**src/rtl/mux_scan_ctrl.sv**
```systemverilog
// Select sequencer for a 4:1 mux: walks sel over the enabled channels, waits SETTLE
// cycles per channel, captures f_in into data[sel] and reports per-scan change flags.
module mux_scan_ctrl #(
    parameter int unsigned SETTLE = 2
) (
    input  logic       clk,
    input  logic       rst_n,
    input  logic       start,
    input  logic [3:0] mask,
    input  logic       f_in,
    output logic [1:0] sel,
    output logic       busy,
    output logic       done,
    output logic [3:0] data,
    output logic [3:0] changed
);

    typedef enum logic [1:0] {IDLE, WAIT, DONE} state_t;

    localparam logic [3:0] CNT_LAST = 4'(SETTLE - 1);

    state_t     state_q, state_d;
    logic [1:0] sel_q, sel_d;
    logic [3:0] cnt_q, cnt_d;
    logic [3:0] scan_mask_q, scan_mask_d;
    logic [3:0] prev_q, prev_d;
    logic [3:0] data_q, data_d;
    logic [3:0] changed_q, changed_d;

    logic [1:0] first_idx, next_idx;
    logic       has_next;
    logic       sample;

    // Lowest enabled channel of the incoming mask, and the next enabled one above sel.
    always_comb begin
        first_idx = 2'd0;
        for (int i = 3; i >= 0; i--) begin
            if (mask[i]) first_idx = 2'(i);
        end
    end

    always_comb begin
        has_next = 1'b0;
        next_idx = sel_q;
        for (int i = 3; i >= 0; i--) begin
            if (scan_mask_q[i] && (i > int'(sel_q))) begin
                has_next = 1'b1;
                next_idx = 2'(i);
            end
        end
    end

    assign sample = (state_q == WAIT) && (cnt_q == CNT_LAST);

    // State register
    always_ff @(posedge clk or negedge rst_n) begin
        if (!rst_n) state_q <= IDLE;
        else        state_q <= state_d;
    end

    // Next-state logic
    always_comb begin
        state_d = state_q;
        case (state_q)
            IDLE:    if (start) state_d = (mask != 4'd0) ? WAIT : DONE;
            WAIT:    if (sample && !has_next) state_d = DONE;
            DONE:    state_d = IDLE;
            default: state_d = IDLE;
        endcase
    end

    // Outputs decoded from the state register only
    always_comb begin
        busy = (state_q == WAIT);
        done = (state_q == DONE);
    end

    always_comb begin
        sel_d       = sel_q;
        cnt_d       = cnt_q;
        scan_mask_d = scan_mask_q;
        prev_d      = prev_q;
        data_d      = data_q;
        changed_d   = changed_q;
        case (state_q)
            IDLE: begin
                if (start) begin
                    if (mask != 4'd0) begin
                        scan_mask_d = mask;
                        prev_d      = data_q;
                        sel_d       = first_idx;
                        cnt_d       = 4'd0;
                    end else begin
                        changed_d = 4'd0;
                    end
                end
            end
            WAIT: begin
                cnt_d = cnt_q + 4'd1;
                if (sample) begin
                    data_d[sel_q] = f_in;
                    if (has_next) begin
                        sel_d = next_idx;
                        cnt_d = 4'd0;
                    end else begin
                        // Flags use the data including this final sample.
                        changed_d = scan_mask_q & (data_d ^ prev_q);
                    end
                end
            end
            default: ;
        endcase
    end

    always_ff @(posedge clk or negedge rst_n) begin
        if (!rst_n) begin
            sel_q       <= 2'd0;
            cnt_q       <= 4'd0;
            scan_mask_q <= 4'd0;
            prev_q      <= 4'd0;
            data_q      <= 4'd0;
            changed_q   <= 4'd0;
        end else begin
            sel_q       <= sel_d;
            cnt_q       <= cnt_d;
            scan_mask_q <= scan_mask_d;
            prev_q      <= prev_d;
            data_q      <= data_d;
            changed_q   <= changed_d;
        end
    end

    assign sel     = sel_q;
    assign data    = data_q;
    assign changed = changed_q;

endmodule

```
**config.mk**
```make
export PLATFORM = ihp-sg13g2
export DESIGN_NAME = mux_scan_ctrl
export DESIGN_NICKNAME = d
export VERILOG_FILES = /design/src/rtl/mux_scan_ctrl.sv
export SDC_FILE = /design/constraint.sdc
export NUM_CORES = 1
export LEC_CHECK = 0
export BUFFER_PORTS_ARGS = -buffer_cell sg13g2_buf_2
export CAP_MARGIN = 10
export CORE_MARGIN = 20
export CORE_UTILIZATION = 59
export DETAILED_ROUTE_END_ITERATION = 8
export MAX_ROUTING_LAYER = Metal4
export PLACE_DENSITY = 0.84
export SLEW_MARGIN = 20
export SYNTH_ARGS = -nofsm -noshare
export SYNTH_HDL_FRONTEND = slang
export SYNTH_SLANG_ARGS = --single-unit
```
**constraint.sdc**
```tcl
create_clock -name clk -period 1.8 [get_ports clk]
set_input_delay 0.18 -clock clk [delete_from_list [all_inputs] [get_ports clk]]
set_output_delay 0.18 -clock clk [all_outputs]
set_load 0.01 [all_outputs]
```
**ihp-sg13g2_excerpts/config.mk**
```make
# Some lines of ihp-sg13g2/config.mk
# A value set with ?= is a default, which the design's own settings replace.
export DONT_USE_CELLS += \
sg13g2_lgcp_1 \
sg13g2_sighold \
sg13g2_slgcp_1 \
sg13g2_dfrbp_2
export IO_PLACER_V ?= Metal2
export IO_PLACER_H ?= Metal3
export CORE_MARGIN ?= 17.5
export PLACE_DENSITY ?= 0.65
export MIN_ROUTING_LAYER    ?= Metal2
export MAX_ROUTING_LAYER    ?= Metal5
```
**ihp-sg13g2_excerpts/tech.lef**
```lef
# Some lines of ihp-sg13g2/lef/sg13g2_tech.lef
LAYER Metal2
  TYPE ROUTING ;
  DIRECTION VERTICAL ;
  PITCH 0.48 ;
  WIDTH 0.20 ;
END Metal2
LAYER Metal3
  TYPE ROUTING ;
  DIRECTION HORIZONTAL ;
  PITCH 0.42 ;
  WIDTH 0.20 ;
END Metal3
LAYER Metal4
  TYPE ROUTING ;
  DIRECTION VERTICAL ;
  PITCH 0.48 ;
  WIDTH 0.20 ;
END Metal4
LAYER Metal5
  TYPE ROUTING ;
  DIRECTION HORIZONTAL ;
  PITCH 0.42 ;
  WIDTH 0.20 ;
END Metal5
# Some lines of ihp-sg13g2/lef/sg13g2_stdcell.lef
SITE CoreSite
  CLASS CORE ;
  SIZE 0.48 BY 3.78 ;
END CoreSite
```
**ihp-sg13g2_excerpts/setRC.tcl**
```tcl
# Some lines of ihp-sg13g2/setRC.tcl
# kohm/um and pF/um, for estimates until the routed wires are extracted.
set_layer_rc -layer Metal2 -resistance 2.53519E-03 -capacitance 1.69121E-04
set_layer_rc -layer Metal3 -resistance 1.54329E-03 -capacitance 1.82832E-04
set_layer_rc -layer Metal4 -resistance 6.31424E-04 -capacitance 1.66454E-04
set_layer_rc -layer Metal5 -resistance 6.84051E-04 -capacitance 8.57431E-05
set_wire_rc -signal -resistance 2.07259E-03 -capacitance 1.73072E-04
set_wire_rc -clock -resistance 2.48603E-03 -capacitance 1.44812E-04
```
**ihp-sg13g2_excerpts/cells.lib**
```liberty
/* An excerpt, not the whole library; the values are those that the flow read. It holds, for a
   selection of cell families, the type with the most total area after synthesis (run 1). It also
   covers part of the worst setup path after layout (run 1). Some of that path's arcs have their
   delay table, with only the index points near the path's slews and loads. Where several tables fit
   an arc's edges, the slowest sets its delay; tables that set no delay on this path are left out.
   The other tables are samples, cut to their first index points. Everything else is left out. */
/* ihp-sg13g2/lib/sg13g2_stdcell_typ_1p20V_25C.lib */
library (sg13g2_stdcell_typ_1p20V_25C) {
  delay_model : table_lookup;
  capacitive_load_unit (1,pf);
  leakage_power_unit : "1pW";
  time_unit : "1ns";
  voltage_unit : "1V";
  input_threshold_pct_fall : 50;
  input_threshold_pct_rise : 50;
  nom_temperature : 25;
  nom_voltage : 1.2;
  output_threshold_pct_fall : 50;
  output_threshold_pct_rise : 50;
  slew_lower_threshold_pct_fall : 20;
  slew_lower_threshold_pct_rise : 20;
  slew_upper_threshold_pct_fall : 80;
  slew_upper_threshold_pct_rise : 80;
  operating_conditions (sg13g2_stdcell_typ_1p20V_25C) {
    process : 1;
    temperature : 25;
    voltage : 1.2;
  }
  lu_table_template (TIMING_DELAY_7x7ds1) {
    variable_1 : input_net_transition;
    variable_2 : total_output_net_capacitance;
  }
  power_lut_template (passive_POWER_7x1ds1) {
    variable_1 : input_transition_time;
  }
  cell (sg13g2_dfrbpq_1) {
    area : 48.9888;
    cell_leakage_power : 510.516;
    pin (Q) {
      direction : "output";
      function : "IQ";
      timing () {
        related_pin : "CLK";
        timing_sense : non_unate;
        timing_type : rising_edge;
        cell_fall (TIMING_DELAY_7x7ds1) {
          index_1 ("0.0186, 0.0966, 0.174");
          index_2 ("0.001, 0.0234, 0.039");
          values ( \
            "0.154285, 0.209118, 0.243731", \
            "0.191894, 0.246853, 0.281603", \
            "0.217177, 0.272107, 0.306819" \
          );
        }
      }
    }
    pin (CLK) {
      direction : "input";
      capacitance : 0.00276968;
      internal_power () {
        rise_power (passive_POWER_7x1ds1) {
          index_1 ("0.0186, 0.0966");
          values ( \
            "0.0110468, 0.0106605" \
          );
        }
      }
    }
    pin (D) {
      direction : "input";
      capacitance : 0.00141962;
    }
    pin (RESET_B) {
      direction : "input";
      capacitance : 0.00508666;
    }
    ff (IQ,IQN) {
      clear : "RESET_B'";
      clocked_on : "CLK";
      next_state : "D";
    }
  }
  cell (sg13g2_mux2_1) {
    area : 18.144;
    cell_leakage_power : 246.339;
    pin (X) {
      direction : "output";
      function : "(!S*A0)+(S*A1)";
      timing () {
        related_pin : "S";
        timing_sense : negative_unate;
        timing_type : combinational;
        when : "(A0 * !A1)";
        cell_rise (TIMING_DELAY_7x7ds1) {
          index_1 ("0.174, 0.3294");
          index_2 ("0.001, 0.0234");
          values ( \
            "0.169573, 0.238893", \
            "0.198968, 0.268352" \
          );
        }
      }
    }
    pin (A0) {
      direction : "input";
      capacitance : 0.00278055;
    }
    pin (A1) {
      direction : "input";
      capacitance : 0.00288461;
    }
    pin (S) {
      direction : "input";
      capacitance : 0.00505031;
    }
  }
  cell (sg13g2_nand2b_2) {
    area : 14.5152;
    pin (Y) {
      direction : "output";
      function : "!(!A_N*B)";
      timing () {
        related_pin : "A_N";
        timing_sense : positive_unate;
        timing_type : combinational;
        cell_fall (TIMING_DELAY_7x7ds1) {
          index_1 ("0.0186, 0.0966, 0.174");
          index_2 ("0.001, 0.0468");
          values ( \
            "0.0842136, 0.188233", \
            "0.122387, 0.226631", \
            "0.148539, 0.254066" \
          );
        }
      }
    }
    pin (A_N) {
      direction : "input";
      capacitance : 0.00219968;
    }
    pin (B) {
      direction : "input";
      capacitance : 0.00561566;
    }
  }
  cell (sg13g2_nand3_1) {
    area : 9.072;
    pin (Y) {
      direction : "output";
      function : "!(A*B*C)";
      timing () {
        related_pin : "A";
        timing_sense : negative_unate;
        timing_type : combinational;
        cell_fall (TIMING_DELAY_7x7ds1) {
          index_1 ("0.174, 0.3294");
          index_2 ("0.0234, 0.039, 0.0648");
          values ( \
            "0.252329, 0.347774, 0.502035", \
            "0.311207, 0.416124, 0.575859" \
          );
        }
      }
    }
    pin (A) {
      direction : "input";
      capacitance : 0.00287977;
    }
    pin (B) {
      direction : "input";
      capacitance : 0.00300949;
    }
    pin (C) {
      direction : "input";
      capacitance : 0.00297917;
    }
  }
  cell (sg13g2_nor2b_1) {
    area : 9.072;
    cell_leakage_power : 130.258;
    pin (Y) {
      direction : "output";
      function : "!(A+!B_N)";
    }
    pin (A) {
      direction : "input";
      capacitance : 0.00292348;
    }
    pin (B_N) {
      direction : "input";
      capacitance : 0.00226593;
    }
  }
  cell (sg13g2_nor4_2) {
    area : 21.7728;
    pin (Y) {
      direction : "output";
      function : "!(A+B+C+D)";
      timing () {
        related_pin : "C";
        timing_sense : negative_unate;
        timing_type : combinational;
        cell_rise (TIMING_DELAY_7x7ds1) {
          index_1 ("0.0186, 0.0966, 0.174, 0.3294");
          index_2 ("0.001, 0.0468, 0.078");
          values ( \
            "0.0914896, 0.366506, 0.550948", \
            "0.115165, 0.392629, 0.577629", \
            "0.13108, 0.416917, 0.602156", \
            "0.153907, 0.466131, 0.653109" \
          );
        }
      }
    }
    pin (A) {
      direction : "input";
      capacitance : 0.00575888;
    }
    pin (B) {
      direction : "input";
      capacitance : 0.00571716;
    }
    pin (C) {
      direction : "input";
      capacitance : 0.00567206;
    }
    pin (D) {
      direction : "input";
      capacitance : 0.00553397;
    }
  }
  cell (sg13g2_o21ai_1) {
    area : 9.072;
    cell_leakage_power : 126.64;
    pin (Y) {
      direction : "output";
      function : "!((A1+A2)*B1)";
    }
    pin (A1) {
      direction : "input";
      capacitance : 0.00337155;
    }
    pin (A2) {
      direction : "input";
      capacitance : 0.0033406;
    }
    pin (B1) {
      direction : "input";
      capacitance : 0.00320963;
    }
  }
}
```
* Word level (Yosys, flattened, before mapping)
Cells that the tools add are included.
Storage, ports and cells: input port bits 8, logic and storage cells 74, output and inout bits 12, register bits 24
Cells by class: equality and inequality tests 11, reductions and logical operators 16, add/sub/neg operators 1, bitwise operators 2, mux-type cells 32, $lt $le $gt $ge 5
Operator list (number):
- 2-to-1 mux 4 bit | 8
- 2-to-1 mux 2 bit | 14
- one-hot mux 4 bit (2 select lines) | 2
- != test 2 bit, second input constant | 4
- one-hot mux 2 bit (2 select lines) | 2
- logical AND 1 bit | 6
- != test 2 x 1 -> 1 bit, second input constant | 3
- AND reduction 3 bit | 2
- AND reduction 6 bit | 1
- AND reduction 5 bit | 1
- adder 4 x 1 -> 4 bit, second input constant | 1
- bitwise AND 4 bit | 1
- bitwise mux 4 bit | 1
- equality test 4 x 1 -> 1 bit, second input constant | 1
- > comparator 2 bit, first input constant | 2
- 2-to-1 mux 1 bit | 4
- != test 4 x 1 -> 1 bit, second input constant | 1
- AND reduction 2 bit | 2
- nonzero test 4 bit | 1
- bitwise XOR 4 bit | 1
- < comparator 2 x 3 -> 1 bit, second input constant | 1
- demux 1 bit (select 2 bit) | 1
- equality test 2 x 1 -> 1 bit, second input constant | 1
- equality test 2 bit, second input constant | 1
- other kinds (5) | 5

* Logic depth before layout (Yosys ltp)
Gate-level depths: netlist (run 1).
depth in word-level cells 10, mapped depth 5, depth with buffers taken out 5

* Worst setup path before layout (run 1)
Ideal clock, no wire load.
kind register to register, start reg state_q[0], end reg prev_q[3], data arrival time 0.897 ns, setup slack 0.781 ns, cell stages (with the launch flop) 5, clock period less this slack 1.019 ns, data required time 1.678 ns, library setup time 0.122 ns, cells stage by stage dfrbpq_1 nand2b_1 nor3_1 buf_8 mux2_1
On the way: word-level cells in the longest chain between the ends 2
Ends and longest elaborated chain:
- start, declared | RTL line 22 | state_t state_q, state_d;
- start signal, assigned | RTL line 58 | else state_q <= state_d;
- logical NOT 2 bit | RTL line 85 | case (state_q)
- AND reduction 3 bit (no line)
- end signal, assigned | RTL line 127 | prev_q <= prev_d;
- end, declared | RTL line 26 | logic [3:0] prev_q, prev_d;
Every way passes these cells. A chain may end at the register's enable or synchronous reset.

* Worst setup path in the final report (run 1)
start reg state_q[1], end reg changed_q[2], in the netlist changed[2]
On the way: word-level cells in the longest chain between the ends 4
Ends and longest elaborated chain:
- equality test 2 x 1 -> 1 bit | RTL line 53, 85
- logical AND 1 bit | RTL line 53 | assign sample = (state_q == WAIT) && (cnt_q == CNT_LAST);
- != test 2 x 1 -> 1 bit (no line)
- AND reduction 5 bit (no line)
- end signal, assigned | RTL line 129 | changed_q <= changed_d;
- end, declared | RTL line 28 | logic [3:0] changed_q, changed_d;
Parallel ways exist; a longest one is shown, timed or not.

* The excerpt's cells in the synthesized netlist (run 1)
Instances and area:
- dfrbpq_1 | number 24, total area 1175.7 sq um
- mux2_1 | number 20, total area 362.9 sq um
- o21ai_1 | number 13, total area 117.9 sq um
- nor2b_1 | number 10, total area 90.7 sq um
- nand3_1 | number 4, total area 36.3 sq um
- nor4_2 | number 1, total area 21.8 sq um
- nand2b_2 | number 1, total area 14.5 sq um
- other types (17) | number 60, total area 558.7 sq um
- total | number 133, total area 2378.6 sq um

* Slew, load and delay along the final worst setup path (run 1)
Loads are pin plus wire capacitance. Wire resistance can move a delay away from a plain table lookup.
Start of the path: kind register to register, clock arrival at the launching flip-flop 0.1994 ns
Arc by arc:
- dfrbpq_1 | arc CLK -> Q, edges rise -> fall, input wire delay 0.0000 ns, input transition 0.0652 ns, load 0.0242 pF, arc delay 0.2333 ns, arrival at the output 0.4326 ns
- nand2b_2 | arc A_N -> Y, edges fall -> fall, input wire delay 0.0003 ns, input transition 0.0801 ns, load 0.0262 pF, arc delay 0.1716 ns, arrival at the output 0.6045 ns
- nor4_2 | arc C -> Y, edges fall -> rise, input wire delay 0.0002 ns, input transition 0.1070 ns, load 0.0234 pF, arc delay 0.2532 ns, arrival at the output 0.8579 ns
- nand3_1 | arc A -> Y, edges rise -> fall, input wire delay 0.0001 ns, input transition 0.2502 ns, load 0.0345 pF, arc delay 0.3520 ns, arrival at the output 1.2100 ns
- mux2_1 | arc S -> X, edges fall -> rise, input wire delay 0.0004 ns, input transition 0.3200 ns, load 0.0035 pF, arc delay 0.2048 ns, arrival at the output 1.4152 ns
At the end point: data arrival time 1.4152 ns, data required time 1.8857 ns, setup slack 0.4705 ns

==> impl_metrics.py, run 1 <==
metrics = {
    "outcome": {
        "status": "complete, no violations",
    },
    "place": {
        "dp_slack_ns": 0.5255,
        "placement.io_buffers": 19,
        "dp_hpwl_microns": 3326,
        "gp_routability_congestion": 0.5928,
    },
    "timing": {
        "max_slew_violation_count": 0,
        "layout_setup_ws_ns": 0.4705,
        "fin_setup_tns_ns": 0,
        "hold_viol_final": 0,
        "least_margin_pin_slew_ns": 0.3200,
        "worst_hold_slack_ns": 0.1507,
        "timing.final.crit_share_pct": 73.86,
        "achievable-frequency_mhz": 752.1,
        "worst_slew_margin_rel_pct": 87.24,
        "finClkSkew_ns": 0.004506,
        "setup_repair_after_global_routing_missed_its_margin": "no",
        "setup_viol_count_final": 0,
        "finalCriticalPeriod_ns": 1.330,
        "fanout_violations": 0,
    },
    "clock_tree": {
        "clock-root-buffer": "sg13g2_buf_2",
        "cts_resized": 0,
        "htree_levels": 2,
        "hold_bufs_inserted_after_cts": 0,
        "tritoncts_num_sinks": 24,
        "worst_path_clk_slew_ns": 0.07,
        "numCtsBuffers": 5,
        "tritoncts": "built",
        "cts_post_setup_buffers_inserted": 0,
        "clock_latency_ns": 0.20,
        "ctsLongestPathBuffers": 2,
    },
    "yosys": {
        "post_synth.cell_area_avg_sq_um": 17.88,
        "synth.cell_area_sq_um": 2379,
        "synth_cells": 133,
        "synth.ff_latch_count": 24,
        "synth-warning-count": 1,
        "synth-main-ff-cell": "sg13g2_dfrbpq_1",
        "synth_fp_nets": 141,
        "synth.lib_cells_used.distinct": 24,
        "synth_sequential_area_ratio_pct": 49.43,
    },
    "critical_path": {
        "critPathCaptureType": "flip-flop",
        "reg2reg_from": "state_q[1]",
        "required_ns": 1.89,
        "worstSetupStartpointType": "flip-flop",
        "reg2reg_to": "changed[2]",
        "critPathArrivalTime_ns": 1.42,
        "worst_r2r_path_depth": 4,
        "regToRegSetupSlack_ns": 0.47,
        "timing_worst_setup_path_type": "flip-flop to flip-flop",
        "critical_path_peak_fanout": 6,
    },
    "global_routing": {
        "grt_usage_pct": 8.354,
        "leftover_overflow_at_the_end_of_global_routing": 0,
        "pin_count_of_the_biggest_net_entering_global_routing": 9,
        "first_pass_grt_wire_length_microns": 6840,
        "first_global_vias": 1107,
        "grt_antenna_before_repair": 0,
    },
    "cells_and_area": {
        "layout.area.seq_sq_um": 1176,
        "multi_input_area_sq_um": 1118,
        "utilization_pct": 68.61,
        "layout-area-overhead-vs-synth_pct": 9.687,
        "nNetsFinal": 172,
        "layout-drive-gt1-share_pct": 16.05,
        "layout_common_cells": "24 x sg13g2_dfrbpq_1, 24 x sg13g2_buf_2, 20 x sg13g2_mux2_1, 13 x sg13g2_o21ai_1, 10 x sg13g2_nor2b_1",
        "fillerInstances": 198,
        "antenna_cells": 0,
    },
    "worst_hold_path": {
        "min_delay_worst_endpoint": "scan_mask_q[3]",
        "hp-start": "mask[3]",
        "holdPathStages": 3,
        "min_path_type": "input pin to flip-flop",
    },
    "floorplan": {
        "dieHeight_microns": 103.5,
        "initial_utilization_pct": 62.55,
        "fp.dieW_microns": 103.5,
        "num_tap_cells": 0,
        "die_area_sq_um": 10710,
        "fp-row-count": 16,
        "pin_count": 20,
        "floorplan.core_area_sq_um": 3803,
    },
    "power_and_ir_drop": {
        "power_per_cell_area_nw_per_um2": 833.1,
        "p_total_mw": 2.174,
        "power.leakage_nw": 86.57,
        "highest_ir_drop_seen_on_vdd_mv": 6.325,
    },
    "detailed_routing": {
        "detail_route.drc_violations": 0,
        "routed-via-count": 1082,
        "drt_first_iter_violations": 92,
        "drt-pass1-iter-count": 4,
        "drt_wirelength_microns": 4220,
        "ant_nets": 0,
        "detail_route.wl_per_cell_microns": 26.05,
        "detail_route.vias_per_cell": 6.679,
    },
    "job": {
        "max_cap_violations": 0,
    },
}
[how the worst max path moves through the flow]
stage               slack [ns]  cells after the start    endpoint  startpoint
finish                    0.47                      4  changed[2]  state_q[1]
global route              0.40                      4  changed[2]  state_q[0]
CTS                       0.50                      4  changed[2]  state_q[1]
detailed placement        0.53                      4  changed[2]  state_q[1]
global placement          0.61                      4  changed[0]  state_q[1]
floorplan                 0.78                      4   prev_q[3]  state_q[0]
[routing by layer]
metal | share of wire (%) | GRT usage [%] | vias up | routed length, microns
Metal5 | 0 | - | - | 0
Metal4 | 6.6 | 0 | 0 | 279
Metal3 | 42 | 8.514 | 50 | 1756
Metal2 | 52 | 16.49 | 486 | 2184
Metal1 | - | - | 546 | -
[area by class of cell]
type,instances,share of cell area (%)
timing repair buffer,28,9.110
inverter,6,1.252
sequential,24,45.06
clock buffer,5,1.739
multi-input combinational,99,42.84
[flip-flops by register name, summed over array words and instances, names as in the netlist]
signal and flops:
sel 2, state_q 2, data 4, cnt_q 4, scan_mask_q 4, changed 4, prev_q 4
[synthesized netlist by cell type, types with 3 or more instances]
| library cell | instances | area, sq um |
|---|---|---|
| sg13g2_nor3_1 | 6 | 54.43 |
| sg13g2_nand3_1 | 4 | 36.29 |
| sg13g2_nand2b_1 | 9 | 81.65 |
| sg13g2_a21o_1 | 5 | 63.50 |
| sg13g2_dfrbpq_1 | 24 | 1176 |
| sg13g2_inv_1 | 6 | 32.66 |
| sg13g2_a22oi_1 | 3 | 32.55 |
| sg13g2_mux2_1 | 20 | 362.9 |
| sg13g2_nor2_1 | 7 | 50.80 |
| sg13g2_a21oi_1 | 5 | 45.36 |
| sg13g2_o21ai_1 | 13 | 117.9 |
| sg13g2_nor2b_1 | 10 | 90.72 |
| sg13g2_nand2_1 | 7 | 50.80 |
[stage by stage]
step	instance area [sq um]	std cells
3_3_place_gp	2564	157
2_1_floorplan	2379	133
6_report	2609	162
5_1_grt	2609	162
4_1_cts	2609	162
3_5_place_dp	2564	157
[worst max-delay path, stage by stage (launching register included)]
cell and delay, ns:
sg13g2_dfrbpq_1 0.23, sg13g2_nand2b_2 0.17, sg13g2_nor4_2 0.25, sg13g2_nand3_1 0.35, sg13g2_mux2_1 0.20
[where the power goes]
| group | internal, mW | switching (mW) |
|---|---|---|
| clock | 0.0556 | 0.106 |
| sequential | 1.07 | 0.143 |
| combinational | 0.424 | 0.377 |
| total | 1.55 | 0.626 |
[logic make-up after synthesis]
kind of cell           Yosys count  share of synthesized area (%)
muxes                           20                          15.26
and+or+nand+nor                 52                          20.21
AOI/OAI and AO/OA               27                          11.51
DFF                             24                          49.43
buffers and inverters           10                          3.585
No activity file was read; power rests on OpenSTA's default activity.
==> run 2: changes to the inputs <==
Settings changed: CORE_UTILIZATION 59 to 51, PLACE_DENSITY 0.84 to 0.77.
Clock period 1.8 ns to 1.1 ns, I/O delays scaled along.
==> run 2 against run 1 <==
Compared with the run above: cell area grew 5.4%; sequential share of layout area shrank 2.1 points; count of clock-buffer cells in the layout is the same; power up 71%; global-route usage down 0.59 points; critical path depth is 2 higher; worst setup slack worse by 0.44 ns; non-clock buffer count is 16 higher; combinational power is 82% higher; register-to-register slack worse by 0.44 ns.
==> impl_metrics.py, run 2 (synthesis gave the netlist of run 1 again) <==
metrics = {
    "outcome": {
        "status": "complete, no violations",
    },
    "cells_and_area": {
        "antenna_cells": 0,
        "fillerInstances": 223,
        "layout-drive-gt1-share_pct": 19.10,
        "layout_common_cells": "27 x sg13g2_buf_2, 22 x sg13g2_buf_1, 21 x sg13g2_dfrbpq_1, 20 x sg13g2_mux2_1, 13 x sg13g2_o21ai_1",
        "nNetsFinal": 188,
        "most_common_cell_after_layout_fill_and_taps_aside": "sg13g2_buf_2",
        "layout-area-overhead-vs-synth_pct": 15.64,
    },
    "power_and_ir_drop": {
        "p_clk_share_pct": 7.3,
        "p_total_mw": 3.720,
        "power_frac_seq_pct": 53.6,
        "pwr-share-comb_pct": 39.1,
        "total_switching_power_mw": 1.095,
        "power.leakage_nw": 115.1,
        "netSwitchingFraction_pct": 29.42,
        "power_per_cell_area_nw_per_um2": 1353,
        "highest_ir_drop_seen_on_vdd_mv": 10.24,
        "internal-power_mw": 2.626,
    },
    "floorplan": {
        "initial_utilization_pct": 54.69,
        "fp-row-count": 17,
        "floorplan.core_area_sq_um": 4349,
        "dieHeight_microns": 108.3,
        "die_area_sq_um": 11730,
        "fp.dieW_microns": 108.3,
        "num_tap_cells": 0,
        "pin_count": 20,
    },
    "timing": {
        "hold_viol_final": 0,
        "finClkSkew_ns": 0.008004,
        "setup_repair_after_global_routing_missed_its_margin": "yes",
        "achievable-frequency_mhz": 938.7,
        "timing.final.crit_share_pct": 96.84,
        "least_margin_pin_slew_ns": 0.2399,
        "layout_setup_ws_ns": 0.03475,
        "worst_slew_margin_rel_pct": 90.43,
        "fanout_violations": 0,
        "finalCriticalPeriod_ns": 1.065,
        "max_slew_violation_count": 0,
        "setup_viol_count_final": 0,
    },
    "global_routing": {
        "grtUsagemetal4_pct": 0.6068,
        "leftover_overflow_at_the_end_of_global_routing": 0,
        "pin_count_of_the_biggest_net_entering_global_routing": 9,
        "metal2_usage_pct": 13.39,
        "grt_antenna_before_repair": 0,
        "first_global_vias": 1162,
        "use_metal3_pct": 8.908,
        "first_pass_grt_wire_length_microns": 7214,
        "globalRoute.busiestLayer": "Metal2",
        "grt_usage_pct": 7.768,
    },
    "critical_path": {
        "reg2reg_to": "data[2]",
        "worst_r2r_path_depth": 6,
        "critPathCaptureType": "flip-flop",
        "crit_path_cell_trace": "nand2b_1 > buf_1 > or4_1 > buf_1 > nor2_1 > mux2_1",
        "timing_worst_setup_path_type": "flip-flop to flip-flop",
        "timing.critical_path.slowest_stage_cell": "sg13g2_dfrbpq_2",
        "cp_slowest_stage_delay_ns": 0.21,
        "reg2reg_from": "cnt_q[1]",
        "worstSetupStartpointType": "flip-flop",
        "regToRegSetupSlack_ns": 0.03,
        "required_ns": 1.20,
        "critical_path_peak_fanout": 4,
        "critPathMostFrequentCell": "sg13g2_buf_1",
        "critPathArrivalTime_ns": 1.17,
    },
    "clock_tree": {
        "htree_levels": 2,
        "numCtsBuffers": 5,
        "tritoncts": "built",
        "clock-root-buffer": "sg13g2_buf_2",
        "worst_path_clk_slew_ns": 0.07,
        "clock_latency_ns": 0.21,
        "ctsLongestPathBuffers": 2,
        "tritoncts_num_sinks": 24,
    },
    "detailed_routing": {
        "detail_route.vias_per_cell": 6.376,
        "detail_route.wl_per_cell_microns": 26.01,
        "drt_first_iter_violations": 93,
        "drt_wirelength_microns": 4629,
        "routed-via-count": 1135,
        "detail_route.drc_violations": 0,
        "drt-pass1-iter-count": 4,
        "ant_nets": 0,
    },
    "place": {
        "dp_hpwl_microns": 3487,
        "dp_slack_ns": 0.01689,
        "gp_routability_congestion": 0.6218,
        "placement.io_buffers": 19,
    },
    "worst_hold_path": {
        "holdPathStages": 3,
        "hp-start": "mask[1]",
        "min_path_type": "input pin to flip-flop",
        "min_delay_worst_endpoint": "scan_mask_q[1]",
    },
    "job": {
        "max_cap_violations": 0,
    },
}
## run 2: cell count changes in the layout (fill, tap and decap cells not counted)
| cell | change |
|---|---|
| sg13g2_nor3_1 | -2 |
| sg13g2_buf_2 | +3 |
| sg13g2_buf_1 | +13 |
| sg13g2_nor3_2 | +2 |
| sg13g2_dfrbpq_1 | -3 |
| sg13g2_dfrbpq_2 | +3 |
## run 2: power by group through the flow
stage | registers [mW] | clock network (mW) | logic, mW
2_1_floorplan | 1.98 | 0 | 0.937
3_3_place_gp | 1.99 | 0 | 1.35
3_5_place_dp | 2.01 | 0 | 1.39
4_1_cts | 1.98 | 0.278 | 1.41
5_1_grt | 2.03 | 0.306 | 1.60
6_report | 1.99 | 0.272 | 1.46
## run 2: layer usage
metal,vias up,wire [microns]
Metal1,577,-
Metal2,497,2162
Metal3,61,2005
Metal4,0,461
Metal5,-,0
## run 2: cell type report
| type | count | area, sq um | area share, % |
|---|---|---|---|
| Timing Repair Buffer | 44 | 359.3 | 13.06 |
| Clock buffer | 5 | 45.36 | 1.649 |
| Sequential cell | 24 | 1181 | 42.94 |
| Inverter | 6 | 32.66 | 1.187 |
| Multi-Input combinational cell | 99 | 1132 | 41.16 |
## run 2: how the worst max path moves through the flow
stage                           from    endpoint  cells past startpoint
after floorplan           state_q[0]   prev_q[3]                      4
after detailed placement  state_q[0]  changed[3]                      5
after CTS                 state_q[0]  changed[2]                      5
after global routing        cnt_q[1]     data[2]                      6
after global placement    state_q[0]  changed[2]                      5
final                       cnt_q[1]     data[2]                      6
## run 2: stage by stage
stage                     cells  area [sq um]  util (%)  hold slack (ns)   TNS, ns
after floorplan             133          2379         -           0.2056         0
after global placement      169          2653     60.99           0.3082         0
after detailed placement    169          2653     60.99           0.3184         0
after CTS                   175          2705     62.20          0.09406         0
after global routing        178          2751     63.25          0.08447  -0.05874
final                       178          2751     63.25          0.09909         0
## run 2: repair_timing
| item | in CTS | in global routing |
|---|---|---|
| hold buffers | 0 | 0 |
| setup buffers | 1 | 4 |
| resized for setup | 0 | 7 |
| pin swaps | 1 | 3 |
| gates cloned | 0 | 0 |
| setup endpoints to repair | 3 | 10 |
## run 2: critical path: cells and delay by family (launching register included)
family,cells,cell delay [ns]
simple gates,3,0.40
flops,1,0.21
buf+inv,2,0.19
mux,1,0.16
==> run 3: changes to the inputs <==
Settings changed: CORE_UTILIZATION 51 to 53, CTS_BUF_LIST set to sg13g2_buf_4, PLACE_DENSITY 0.77 to 0.79, SETUP_SLACK_MARGIN set to 0.1.
==> run 3 against run 2 <==
Compared with the run above: register-to-register slack barely moved; worst hold slack improved by 0.033 ns; critical path depth fell by 1; die area fell by 2.4%; sequential share of layout area fell by 2.5 points; power rose by 8.0%; critical path type unchanged; critical endpoint is now sel[1]; largest power group unchanged.
==> impl_metrics.py, run 3 (synthesis gave the netlist of run 1 again) <==
metrics = {
    "place": {
        "placedInstanceArea_sq_um": 2645,
        "gp_routability_congestion": 0.5776,
        "placement.io_buffers": 19,
        "dp_hpwl_microns": 3293,
        "dp_slack_ns": 0.03324,
    },
    "outcome": {
        "status": "complete, no violations",
    },
    "timing": {
        "fin_setup_tns_ns": 0,
        "timing.final.crit_share_pct": 97.44,
        "setup_viol_count_final": 0,
        "finClkSkew_ns": 0.003960,
        "worst_hold_slack_ns": 0.1321,
        "layout_setup_ws_ns": 0.02817,
        "setup_repair_after_global_routing_missed_its_margin": "yes",
        "finalCriticalPeriod_ns": 1.072,
        "max_slew_violation_count": 0,
        "hold_viol_final": 0,
        "worst_slew_margin_rel_pct": 91.01,
        "least_margin_pin_slew_ns": 0.2255,
        "achievable-frequency_mhz": 933.0,
        "fanout_violations": 0,
    },
    "critical_path": {
        "worstSetupStartpointType": "flip-flop",
        "required_ns": 1.14,
        "cp-startpoint": "state_q[1]",
        "reg2reg_to": "sel[1]",
        "crit_path_cell_trace": "nand2b_2 > buf_8 > or4_1 > a21o_1 > a221oi_1",
        "critical_path_peak_fanout": 3,
        "worst_r2r_path_depth": 5,
        "timing_worst_setup_path_type": "flip-flop to flip-flop",
        "reg2reg_from": "state_q[1]",
        "timing.critical_path.slowest_stage_cell": "sg13g2_dfrbpq_2",
        "cp_slowest_stage_delay_ns": 0.19,
        "regToRegSetupSlack_ns": 0.03,
        "critPathCaptureType": "flip-flop",
        "critPathArrivalTime_ns": 1.11,
    },
    "floorplan": {
        "die_area_sq_um": 11450,
        "floorplan.core_area_sq_um": 4287,
        "dieHeight_microns": 107.0,
        "fp.dieW_microns": 107.0,
        "pin_count": 20,
        "num_tap_cells": 0,
        "initial_utilization_pct": 55.48,
        "fp-row-count": 17,
    },
    "detailed_routing": {
        "drt_wirelength_microns": 4837,
        "drt-pass1-iter-count": 4,
        "detail_route.drc_violations": 0,
        "drt_first_iter_violations": 172,
        "detail_route.wl_per_cell_microns": 25.59,
        "ant_nets": 0,
        "routed-via-count": 1185,
        "detail_route.vias_per_cell": 6.270,
    },
    "worst_hold_path": {
        "min_delay_worst_endpoint": "scan_mask_q[3]",
        "holdPathStages": 3,
        "min_path_type": "input pin to flip-flop",
        "hp-start": "mask[3]",
    },
    "power_and_ir_drop": {
        "highest_ir_drop_seen_on_vdd_mv": 12.49,
        "power_per_cell_area_nw_per_um2": 1376,
        "power.leakage_nw": 104.3,
    },
    "clock_tree": {
        "worst_path_clk_slew_ns": 0.05,
        "tritoncts": "built",
        "ctsLongestPathBuffers": 2,
        "hold_bufs_inserted_after_cts": 0,
        "numCtsBuffers": 5,
        "clock_latency_ns": 0.19,
        "clock-root-buffer": "sg13g2_buf_4",
        "htree_levels": 2,
        "tritoncts_num_sinks": 24,
    },
    "cells_and_area": {
        "nNetsFinal": 199,
        "layout-area-overhead-vs-synth_pct": 22.73,
        "layout_common_cells": "29 x sg13g2_buf_1, 22 x sg13g2_buf_2, 21 x sg13g2_dfrbpq_1, 20 x sg13g2_mux2_1, 13 x sg13g2_o21ai_1",
        "most_common_cell_after_layout_fill_and_taps_aside": "sg13g2_buf_1",
        "fillerInstances": 201,
        "layout-drive-gt1-share_pct": 21.69,
        "postLayoutCellArea_sq_um": 2919,
        "antenna_cells": 0,
    },
    "global_routing": {
        "pin_count_of_the_biggest_net_entering_global_routing": 9,
        "grt_usage_pct": 8.438,
        "leftover_overflow_at_the_end_of_global_routing": 0,
        "grt_antenna_before_repair": 0,
        "first_pass_grt_wire_length_microns": 7401,
        "first_global_vias": 1185,
    },
    "job": {
        "max_cap_violations": 0,
    },
}
-- run 3: changes by cell type in the layout (fill, tap and decap cells not counted) --
cell	before	now
sg13g2_buf_2	27	22
sg13g2_buf_8	0	2
sg13g2_buf_4	0	7
sg13g2_buf_1	22	29
sg13g2_inv_1	6	5
sg13g2_nor2_2	0	1
sg13g2_nor2_1	7	6
sg13g2_nand2b_1	9	8
sg13g2_inv_4	0	1
sg13g2_nand2b_2	1	2
-- run 3: power breakdown --
group	internal [mW]	switching (mW)	total, mW
registers	1.76	0.227	1.99
clock network	0.168	0.178	0.345
logic	0.924	0.758	1.68
-- run 3: per-stage QoR --
stage                     power (mW)  util [%]  std cells
after floorplan                2.921         -        133
after global placement         3.314     61.70        167
after detailed placement       3.360     61.70        167
after CTS                      3.854     65.81        182
after global routing           4.247     68.09        189
final                          4.017     68.09        189
-- run 3: area by class of cell --
type	count	area [sq um]	share of cell area, %
sequential	24	1181	40.46
multi-input combinational	99	1141	39.09
timing repair buffer	55	486.3	16.66
clock buffer	5	72.58	2.486
inverter	6	38.10	1.305
-- run 3: per-layer routing --
layer | share of wire [%] | routed length, microns | global-route usage (%) | vias up
Metal4 | 7.8 | 376 | 0 | 0
Metal1 | - | - | - | 603
Metal3 | 41 | 1970 | 9.046 | 57
Metal5 | 0 | 0 | - | -
Metal2 | 51 | 2490 | 16.06 | 525
-- run 3: critical path: cells and delay by family, from the launching register on --
| family | cells | cell delay, ns |
|---|---|---|
| compound gates | 2 | 0.29 |
| simple gates | 2 | 0.33 |
| buf+inv | 1 | 0.10 |
| flops | 1 | 0.19 |
-- run 3: what timing repair did --
item                                    4_1_cts  5_1_grt
pin swaps                                     6        4
setup buffers                                10        7
endpoints found under the setup margin       15       20
gates resized for setup                       9        9
-- run 3: worst max-delay path by stage --
stage	cells past startpoint	slack [ns]	end
after floorplan	5	0.13	changed[0]
after detailed placement	5	0.03	sel[1]
final	5	0.03	sel[1]
after global placement	5	0.03	sel[1]
after global routing	5	-0.002	sel[1]
after CTS	5	0.06	sel[1]
